`src/rtl/mult_sequencer.sv`:
```
// Multi-cycle unsigned 32x32->64 shift-add multiply controller driving a shared external adder.
// Optional MULT_ZERO_SKIP_EN: a zero operand finishes straight into DONE with a zero product.
module mult_sequencer #(
    parameter int WIDTH = 32
) (
    input  logic             clk,
    input  logic             reset_n,
    input  logic             start,
    input  logic [WIDTH-1:0] multiplicand,
    input  logic [WIDTH-1:0] multiplier,
    output logic [WIDTH-1:0] add_a,
    output logic [WIDTH-1:0] add_b,
    input  logic [WIDTH-1:0] add_result,
    output logic             busy,
    output logic             done,
    output logic [WIDTH-1:0] hi,
    output logic [WIDTH-1:0] lo
);

    typedef enum logic [1:0] {
        IDLE = 2'd0,
        RUN  = 2'd1,
        DONE = 2'd2
    } state_t;

    state_t           state, state_next;
    logic [WIDTH-1:0] ph, ph_next;
    logic [WIDTH-1:0] pl, pl_next;
    logic [WIDTH-1:0] m, m_next;
    logic [5:0]       cnt, cnt_next;
    logic [WIDTH-1:0] hi_next, lo_next;
    logic             carry;

    always_ff @(posedge clk) begin
        if (!reset_n) begin
            state <= IDLE;
            ph    <= '0;
            pl    <= '0;
            m     <= '0;
            cnt   <= '0;
            hi    <= '0;
            lo    <= '0;
        end else begin
            state <= state_next;
            ph    <= ph_next;
            pl    <= pl_next;
            m     <= m_next;
            cnt   <= cnt_next;
            hi    <= hi_next;
            lo    <= lo_next;
        end
    end

    // Adder operands are gated to zero outside RUN so the shared adder stays quiet.
    assign busy  = (state == RUN);
    assign done  = (state == DONE);
    assign add_a = busy ? ph : '0;
    assign add_b = (busy && pl[0]) ? m : '0;

    // The adder has no carry-out port, so it is rebuilt from the operand and sum MSBs.
    assign carry = (add_a[WIDTH-1] & add_b[WIDTH-1]) |
                   ((add_a[WIDTH-1] | add_b[WIDTH-1]) & ~add_result[WIDTH-1]);

    always_comb begin
        state_next = state;
        ph_next    = ph;
        pl_next    = pl;
        m_next     = m;
        cnt_next   = cnt;
        hi_next    = hi;
        lo_next    = lo;
        unique case (state)
            IDLE, DONE: begin
                if (start) begin
                    ph_next    = '0;
                    pl_next    = multiplier;
                    m_next     = multiplicand;
                    cnt_next   = '0;
                    state_next = RUN;
`ifdef MULT_ZERO_SKIP_EN
                    if (multiplicand == '0 || multiplier == '0) begin
                        hi_next    = '0;
                        lo_next    = '0;
                        state_next = DONE;
                    end
`endif
                end else begin
                    state_next = IDLE;
                end
            end
            RUN: begin
                ph_next  = {carry, add_result[WIDTH-1:1]};
                pl_next  = {add_result[0], pl[WIDTH-1:1]};
                cnt_next = cnt + 6'd1;
                if (cnt == 6'(WIDTH - 1)) begin
                    hi_next    = ph_next;
                    lo_next    = pl_next;
                    state_next = DONE;
                end
            end
            default: state_next = IDLE;
        endcase
    end

endmodule

```
`config.mk`:
```
export PLATFORM = ihp-sg13g2
export DESIGN_NAME = mult_sequencer
export DESIGN_NICKNAME = d
export VERILOG_FILES = /design/src/rtl/mult_sequencer.sv
export SDC_FILE = /design/constraint.sdc
export NUM_CORES = 1
export LEC_CHECK = 0
export BUFFER_PORTS_ARGS = -buffer_cell sg13g2_buf_2
export CAP_MARGIN = 10
export CORE_MARGIN = 20
export CORE_UTILIZATION = 40
export DETAILED_ROUTE_END_ITERATION = 10
export GPL_TIMING_DRIVEN = 1
export SETUP_SLACK_MARGIN = 0.05
export SLEW_MARGIN = 10
export SYNTH_ARGS = -nofsm -noshare
export SYNTH_HDL_FRONTEND = slang
export SYNTH_SLANG_ARGS = --single-unit
```
`constraint.sdc`:
```
create_clock -name clk -period 2.03 [get_ports clk]
set_input_delay 0.5075 -clock clk [delete_from_list [all_inputs] [get_ports clk]]
set_output_delay 0.5075 -clock clk [all_outputs]
set_load 0.02 [all_outputs]
```
==> After elaboration in Yosys (flattened, before gate mapping) <==
Cells that the tools add are included.
{ "classes": {"add_sub_neg": 1, "n_eq_ne": 5, "mux": 11, "bitwise_logic": 5, "reduce_logical": 7} }
{ "ops": {"columns": ["operator", "n"], "rows": [
  ["$mux 32", 4],
  ["$pmux 32 s2", 2],
  ["$pmux 6 s2", 1],
  ["$add 6x1->6 const B", 1],
  ["$eq 6x5->1 const B", 1],
  ["$mux 6", 1],
  ["$reduce_and 2->1", 3],
  ["$pmux 2 s2", 1],
  ["$and 1x1->1", 2],
  ["$eq 2x1->1 const B", 1],
  ["$eq 2x2->1 const B", 1],
  ["$logic_not 2->1", 1],
  ["$mux 2", 1],
  ["$ne 2x1->1 const B", 1],
  ["$ne 2x2->1 const B", 1],
  ["$or 1x1->1", 2],
  ["$reduce_bool 2->1", 1],
  ["$reduce_or 2->1", 1],
  ["$logic_and 1x1->1", 1],
  ["$mux 1", 1],
  ["$not 1->1", 1]
]} }
{ "totals": {"ff_bits": 168, "output_inout_bits": 130, "elab_cells": 36} }

==> Logic depth before layout (Yosys ltp) <==
Gate-level depths: netlist (run 1).
{ "depth": {"word_depth": 7, "mapped_depth": 8, "mapped_depth_nobuf": 5} }

==> Least setup slack after synthesis (run 1) <==
No wires, ideal clock.
{ "synth_timing": {"path_type": "flip-flop to output port", "startpoint": "register state[0]", "endpoint": "output port add_a[22]", "t_arrival_ns": 0.871, "path_slack_ns": 0.652, "stages_incl_launch_ff": 7, "path_cell_list": "dfrbpq_1 nand2b_1 buf_4 inv_2 buf_2 buf_1 and2_1"} }
{ "synth_via": {"elab_chain_len": 2} }
{ "synth_lines": {"columns": ["element", "line_no", "text"], "rows": [
  ["from (decl)", "26", "state_t state, state_next;"],
  ["from (signal assigned)", "44", "state <= state_next;"],
  ["$eq 2x1->1", "55", "assign busy = (state == RUN);"],
  ["named net busy", "14", "output logic busy,"],
  ["$mux 32", "57", "assign add_a = busy ? ph : '0;"],
  ["to (decl)", "11", "output logic [WIDTH-1:0] add_a,"]
]} }
The timed path passes the listed nets, and every way through them passes these cells.

==> Final worst setup path (run 1) <==
{ "layout_timing": {"startpoint": "register state[0]", "endpoint": "output port add_a[25]"} }
{ "layout_via": {"elab_chain_len": 2} }
{ "layout_lines": {"columns": ["element", "line_no"], "rows": [
  ["$eq 2x1->1", "55"],
  ["$mux 32", "57"]
]} }
No other way between the ends.

==> out/qor.txt, run 1 <==
Starting density of the core = 41.5%
Fraction of layout cells with a size suffix above 1 = 22.4%
I/O pins = 229
Outcome = finished with violations
Synth cell count leaders = dfrbpq_1 (168), nand2_1 (130), a21oi_1 (101)
Placed Instances = 1247
Initial antenna violation count = 0
Vias in the first global route = 7116
Crit path max fanout = 8
Die H = 228 um
Root Driver = buf_8
WL final = 31.9 mm
Max_slew headroom = 81.9%
CP Capture Type = primary output
Placeable core area = 0.0340 sq mm
Largest cells by area after synthesis = dfrbpq_1 (58%), nand2_1 (6.7%), a21oi_1 (6.5%)
Vias per cell = 5.07
Dpl hpwl = 25.2 mm
CP Launch Type = flop
Final instance area = 0.0191 sq mm
Die footprint = 0.0518 sq mm
Clock Latency Late Sink = 0.37 ns
Pwr Total = 8620 uW
Failing checks = max-fanout violations
Non-filler instance count after layout = 1307
GRT Metal3 Usage = 13.5%
CTS Buf Count = 49
DR WL/cell = 24.4 um
Vias = 6622
Clock skew = 0.00671 ns
Final Hold Viols = 0
Cell with the most instances after synthesis = dfrbpq_1
WS Path Type = flop to primary output
Max-fanout violation count = 1
Htree depth = 5
TNS Setup = 0 ns
Chip width = 228 um
RSZ-0062 raised after global routing = no
Antenna-violating nets left = 0
Synth Warn # = 1
P per Cell Area = 451 mW/mm^2
Final min period = 1.84 ns
Synth top area share = 58.4%
First drt pass iteration count = 4
Hold Crit Class = flop to flop
Seq/Total Area, Yosys = 58.4%
Clock sinks = 168
Fin crit share = 90.8%
Multi-input gate area = 0.00524 sq mm
Metal4 GRT Util = 0%
Fill count = 1887
Highest Clock Rate = 0.542 GHz
R2R Setup Slk = 0.58 ns
Worst-path clk slew = 0.03 ns
Tap Cells = 0
Yosys top cell by area = dfrbpq_1
Post-synth design cell area = 0.0141 sq mm
Metal2 Resource Use GR = 19.5%
Layout area overhead = 35.6%
Primary FF master, synth = dfrbpq_1
Pin count of the biggest net entering global routing = 17
Placed Area = 0.0175 sq mm
Critical Path RT = 1.52 ns
Layout Nets = 1400
Tightest Pin Transition = 0.453 ns
Global Route Usage Sum = 8.10%
Drt initial violations = 255
Netlist cell types = 25
Max Slew Vio Count = 0
Syn Area/Cell = 17.2 sq um
Register area = 0.00823 sq mm
Ant. Diodes = 0
Port Buf Inserts = 228
CTS Buffer Depth = 3
Busiest grt layer = Metal2
Total of max-cap violations = 0
GP Congestion = 0.561
Synth Register Bits = 168
Final Setup Violations = 0
First-pass GRT wire length = 48.3 mm
DR DRC count = 0
IR drop worst, VDD = 6950 uV
Static Leakage = 1.03 uW
Gr ovfl total = 0
Post-synthesis cell count = 819
Hold buffer count at CTS = 0
Num rows = 48
Critical path arrival = 1.34 ns
CTS tree = done
## repair_timing
action / in CTS / in global routing
setup buffers: 1 / 2
hold endpoints to repair: 0 / 0
pin swaps: 0 / 1
setup endpoints to repair: 51 / 35
resized for setup: 2 / 5
## layer usage
metal   vias up  routed length (um)
Metal5        -                   0
Metal4        0                 433
Metal3       68               14800
Metal2     2918               16600
Metal1     3636                   -
## cells by family (layout without fill, tap and decap cells)
group | count (synthesis) | count (layout) | synth area share (%)
and+or+nand+nor | 409 | 409 | 23.5
DFF | 168 | 168 | 58.4
AOI/OAI and AO/OA | 138 | 138 | 9.30
buffers and inverters | 69 | 390 | 4.37
muxes | 32 | 32 | 4.12
xor gates and xnor gates | 2 | 2 | 0.206
other | 1 | 168 | 0.0515
## sequential cells by signal (all words and copies together) (netlist names)
signal and cells:
hi 32, lo 32, m 32, ph 32
pl 32, cnt 6, state 2
## final timing paths
kind               end  depth (start not counted)      from
min reg2reg      m[20]                          2     m[20]
max          add_a[25]                          6  state[0]
min              m[20]                          2     m[20]
max reg2reg      hi[4]                          8  state[0]
## layout by cell type (no fill, tap or decap)
cell type	count
buf_2	239
dfrbpq_1	168
tiehi	168
nand2_1	130
a21oi_1	101
nor2_1	100
buf_1	90
nand2b_1	68
and2_1	65
nor3_1	34
buf_8	34
a22oi_1	33
mux2_1	32
buf_16	16
inv_1	9
o21ai_1	4
nor2b_1	3
nand3_1	2
nand3b_1	2
nand4_1	2
inv_4	1
and2_2	1
nor3_2	1
and3_1	1
xor2_1	1
xnor2_1	1
buf_4	1
## cell type report
class,count,area share (%)
Clock inverter,8,0.228
Sequential cell,168,43.1
Multi-Input combinational cell,581,27.4
Timing Repair Buffer,331,15.0
Tie cell,168,6.38
Clock buffer,49,7.87
Inverter,2,0.0854
## report_power, final
group,total (uW),switching [uW],internal (uW)
combinational,478,275,203
clock,3440,1090,2350
sequential,4700,54.4,4650
total,8620,1420,7200
## critical path: stages, from the launching register on
cell and delay, ns:
dfrbpq_1 0.20, nand2b_1 0.12, inv_4 0.07, buf_1 0.19
buf_1 0.18, and2_1 0.12, buf_2 0.10
## stage by stage
| stage | util [%] | hold WS (ns) | setup WS (ns) |
|---|---|---|---|
| 2_1_floorplan | - | 0.274 | 0.652 |
| 3_3_place_gp | 51.6 | 0.285 | 0.320 |
| 3_5_place_dp | 51.6 | 0.289 | 0.266 |
| 4_1_cts | 56.2 | 0.276 | 0.0741 |
| 5_1_grt | 56.3 | 0.273 | 0.0411 |
| 6_report | 56.3 | 0.296 | 0.186 |
Power figures use the tool's default switching activity.
==> run 2, diff against run 1 <==
--- a/config.mk
+++ b/config.mk
@@ -6,11 +6,12 @@
 export NUM_CORES = 1
 export LEC_CHECK = 0
 export BUFFER_PORTS_ARGS = -buffer_cell sg13g2_buf_2
-export CAP_MARGIN = 10
+export CAP_MARGIN = 25
 export CORE_MARGIN = 20
 export CORE_UTILIZATION = 40
 export DETAILED_ROUTE_END_ITERATION = 10
 export GPL_TIMING_DRIVEN = 1
+export PLACE_DENSITY_LB_ADDON = 0.08
 export SETUP_SLACK_MARGIN = 0.05
 export SLEW_MARGIN = 10
 export SYNTH_ARGS = -nofsm -noshare
==> run 2 against run 1 <==
  * The run still ends with max-fanout violations unresolved
  * Via count down 1.6%
  * Highest routed layer unchanged
  * Worst hold slack worse by 0.0055 ns
  * Power barely moved
  * First-iteration DRC count is 23% lower
  * Largest power group unchanged
  * Setup slack better by 0.0020 ns
  * Largest cell class unchanged
==> out/qor.txt, run 2 (same netlist as run 1, synthesis figures left out) <==
Outcome = finished with violations
Failing checks = max-fanout violations
Layout area overhead = 36.1%
Drt initial violations = 196
Vias = 6515
WS Path Type = flop to primary output
Htree depth = 5
Initial antenna violation count = 0
Static Leakage = 1.03 uW
RSZ-0062 raised after global routing = no
Total of max-cap violations = 0
DR DRC count = 0
Fraction of layout cells with a size suffix above 1 = 22.8%
Clock skew = 0.00642 ns
CTS Buf Count = 49
Final instance area = 0.0192 sq mm
Vias per cell = 4.96
Most common cell after layout, fill and taps aside = buf_2
Fin crit share = 90.7%
Die footprint = 0.0518 sq mm
P per Cell Area = 450 mW/mm^2
Placeable core area = 0.0340 sq mm
Critical path arrival = 1.33 ns
Ant. Diodes = 0
Layout Nets = 1406
Final Setup Violations = 0
First drt pass iteration count = 4
Tightest Pin Transition = 0.214 ns
Placed Area = 0.0176 sq mm
First-pass GRT wire length = 48.3 mm
Setup ws final = 0.188 ns
CP max-delay cell = dfrbpq_1
TNS Setup = 0 ns
Max-fanout violation count = 1
Pin count of the biggest net entering global routing = 17
Crit path cell chain = nand2b_1, inv_2, buf_2, buf_4, buf_2, and2_1, buf_2
Critical Path RT = 1.52 ns
Final Hold Viols = 0
Vias in the first global route = 7164
IR drop worst, VDD = 6110 uV
Critical Path Max Stage Delay = 0.21 ns
WL final = 31.7 mm
Max Slew Vio Count = 0
Tap Cells = 0
Port Buf Inserts = 228
Clock Latency Late Sink = 0.37 ns
Worst-path clk slew = 0.03 ns
Crit path max fanout = 8
Hold Crit Class = flop to flop
Max_slew headroom = 91.5%
Clock sinks = 168
Chip width = 228 um
CP Capture Type = primary output
Most frequent cells in the layout = buf_2 (243), dfrbpq_1 (168), tiehi (168)
CTS Buffer Depth = 3
Die H = 228 um
Highest Clock Rate = 0.543 GHz
Root Driver = buf_8
Final min period = 1.84 ns
DP Worst Slack = 0.409 ns
I/O pins = 229
Dpl hpwl = 25.3 mm
CTS tree = done
R2R Setup Slk = 0.49 ns
Num rows = 48
GP Congestion = 0.559
DR WL/cell = 24.2 um
Most used cell, CP = buf_2
CP Launch Type = flop
Global Route Usage Sum = 8.15%
Starting density of the core = 41.5%
Antenna-violating nets left = 0
Gr ovfl total = 0
-- run 2: final cells by class --
class | instances | area, sq um
Clock inverter | 8 | 43.5
Tie cell | 168 | 1220
Timing Repair Buffer | 337 | 2930
Clock buffer | 49 | 1500
Inverter | 2 | 12.7
Fill cell | 1928 | 14800
Multi-Input combinational cell | 581 | 5240
Sequential cell | 168 | 8230
-- run 2: worst max-delay path: cells and delay by family, from the launching register on --
kind	cells	cell delay, ns
buf+inv	5	0.55
flops	1	0.21
simple gates	2	0.20
-- run 2: path summary, 6_finish.rpt --
| check | from | end | cells past startpoint |
|---|---|---|---|
| setup / recovery | state[0] | add_a[4] | 7 |
| hold / removal | m[21] | m[21] | 2 |
| setup reg to reg | state[0] | pl[29] | 8 |
| hold reg to reg | m[21] | m[21] | 2 |
-- run 2: timing repair --
action                                  in CTS  in global routing
endpoints found under the setup margin      20                 26
hold buffers                                 0                  0
pin swaps                                    0                  1
setup buffers                                0                  1
cloned                                       0                  0
gates resized for setup                      3                  8
-- run 2: per-stage QoR --
stage / instances / total power, uW / hold slack, ns / util [%]
2_1_floorplan: 986 / 5020 / 0.274 / -
3_3_place_gp: 1255 / 5210 / 0.285 / 51.8
3_5_place_dp: 1255 / 5210 / 0.289 / 51.8
4_1_cts: 1312 / 8680 / 0.276 / 56.4
5_1_grt: 1313 / 8900 / 0.273 / 56.5
6_report: 1313 / 8620 / 0.291 / 56.5
-- run 2: routing by layer --
metal	up-vias	wire, um	part of all wire (%)	GRT usage, %
Metal2	2840	16400	52	19.0
Metal5	-	0	0	0
Metal3	27	15200	48	14.0
Metal4	0	112	0.35	0
Metal1	3648	-	-	-
-- run 2: where the power goes --
group | switching [uW] | internal (uW)
clock | 1090 | 2350
combinational | 275 | 207
sequential | 53.7 | 4650
total | 1420 | 7200
==> run 3, diff against run 2 <==
--- a/config.mk
+++ b/config.mk
@@ -7,6 +7,7 @@
 export LEC_CHECK = 0
 export BUFFER_PORTS_ARGS = -buffer_cell sg13g2_buf_2
 export CAP_MARGIN = 25
+export CORE_ASPECT_RATIO = 1.1
 export CORE_MARGIN = 20
 export CORE_UTILIZATION = 40
 export DETAILED_ROUTE_END_ITERATION = 10
==> run 3 against run 2 <==
  * The run still ends with max-fanout violations unresolved
  * Highest routed layer unchanged
  * Clock-buffer cell count is the same
  * Critical path type unchanged
  * Fmax shrank 0.28%
  * Global-route usage is essentially flat
  * Largest power group unchanged
  * Clock power is essentially flat
  * Sequential share of layout area shrank 0.16 points
==> out/qor.txt, run 3 (same netlist as run 1, synthesis figures left out) <==
Outcome = finished with violations
Failing checks = max-fanout violations
Layout Nets = 1413
Starting density of the core = 40.9%
Fin crit share = 91.0%
Total of max-cap violations = 0
CTS tree = done
CTS Buf Count = 49
Critical path arrival = 1.34 ns
Gr ovfl total = 0
CP max-delay cell = dfrbpq_1
Antenna-violating nets left = 0
Final Setup Violations = 0
Layout area overhead = 36.7%
Final Hold Viols = 0
Tap Cells = 0
Port Buf Inserts = 228
Die H = 237 um
DR DRC count = 0
WL final = 31.8 mm
RSZ-0062 raised after global routing = no
Clock sinks = 168
Vias = 6513
Clock skew = 0.00457 ns
Clock Latency Late Sink = 0.37 ns
Final min period = 1.85 ns
Hold Crit Class = flop to flop
TNS Setup = 0 ns
Fraction of layout cells with a size suffix above 1 = 23.0%
I/O pins = 229
Critical Path RT = 1.52 ns
Tightest Pin Transition = 0.402 ns
Vias per cell = 4.93
Chip width = 219 um
Htree depth = 5
Dpl hpwl = 25.4 mm
Crit-path leading delay family = buffers and inverters
Most used cell, CP = buf_2
CTS Buffer Depth = 3
P per Cell Area = 449 mW/mm^2
DR WL/cell = 24.1 um
Most common cell after layout, fill and taps aside = buf_2
Pwr Total = 8640 uW
Num rows = 51
Most frequent cells in the layout = buf_2 (244), dfrbpq_1 (168), tiehi (168)
Worst-path clk slew = 0.03 ns
DP Worst Slack = 0.245 ns
Setup ws final = 0.183 ns
Max_slew headroom = 84.0%
First-pass GRT wire length = 48.3 mm
Static Leakage = 1.06 uW
Max Slew Vio Count = 0
Highest Clock Rate = 0.541 GHz
Pin count of the biggest net entering global routing = 17
Ant. Diodes = 0
Vias in the first global route = 7016
Root Driver = buf_8
Placeable core area = 0.0344 sq mm
Finished Core Util = 55.9%
Critical Path Max Stage Delay = 0.20 ns
GP Congestion = 0.570
Initial antenna violation count = 0
WP buf/inv = 4
CP Launch Type = flop
Die footprint = 0.0519 sq mm
Crit path cell chain = nand2b_1, inv_2, and2_2, buf_4, buf_2, and2_1, buf_2
Max-fanout violation count = 1
Crit path max fanout = 7
Drt initial violations = 269
IR drop worst, VDD = 8460 uV
Global Route Usage Sum = 8.11%
CP Capture Type = primary output
WS Path Type = flop to primary output
First drt pass iteration count = 4
[run 3: cell count changes in the layout (fill, tap and decap cells not counted)]
cell | previous run | this run
buf_2 | 243 | 244
buf_1 | 90 | 92
buf_4 | 2 | 7
buf_8 | 35 | 34
[run 3: stage by stage]
stage                     area, sq um  hold WS [ns]  std cells
after detailed placement        17600         0.289       1256
after floorplan                 15300         0.274        986
final                           19300         0.294       1320
after global placement          17600         0.286       1256
after global routing            19300         0.267       1320
after CTS                       19200         0.273       1314
[run 3: where the power goes]
group	total (uW)	switching [uW]	internal, uW
registers	4700	54.0	4650
logic	486	275	210
clock network	3450	1100	2350
[run 3: layout make-up]
type	count	area [sq um]
clock inverter	8	43.5
timing repair buffer	344	3010
sequential	168	8230
multi-input combinational	581	5240
fill	1930	15200
tie	168	1220
inverter	2	12.7
clock buffer	49	1500
[run 3: what timing repair did]
item | 4_1_cts | 5_1_grt
hold endpoints to repair | 0 | 0
pin swaps | 0 | 1
resized for setup | 7 | 8
setup endpoints to repair | 28 | 28
setup buffers | 1 | 6
hold buffers | 0 | 0
[run 3: worst paths after layout]
path / start / to / slack (ns) / cells after the start
worst max-delay path: state[0] / add_b[8] / 0.18 / 7
worst min-delay path: m[22] / m[22] / 0.29 / 2
worst max register to register: state[0] / pl[15] / 0.51 / 8
worst min register to register: m[22] / m[22] / 0.29 / 2
[run 3: worst min-delay path: stages, from the launching register on]
cell and delay (ns):
dfrbpq_1 0.17, nand2_1 0.04, a21oi_1 0.05
[run 3: layer usage]
metal | vias to the layer above | GRT usage, % | part of all wire (%) | wire [um]
Metal2 | 2813 | 20.1 | 53 | 16900
Metal5 | - | 0 | 0 | 0
Metal1 | 3652 | - | - | -
Metal3 | 48 | 13.1 | 46 | 14500
Metal4 | 0 | 0.0606 | 1.2 | 384
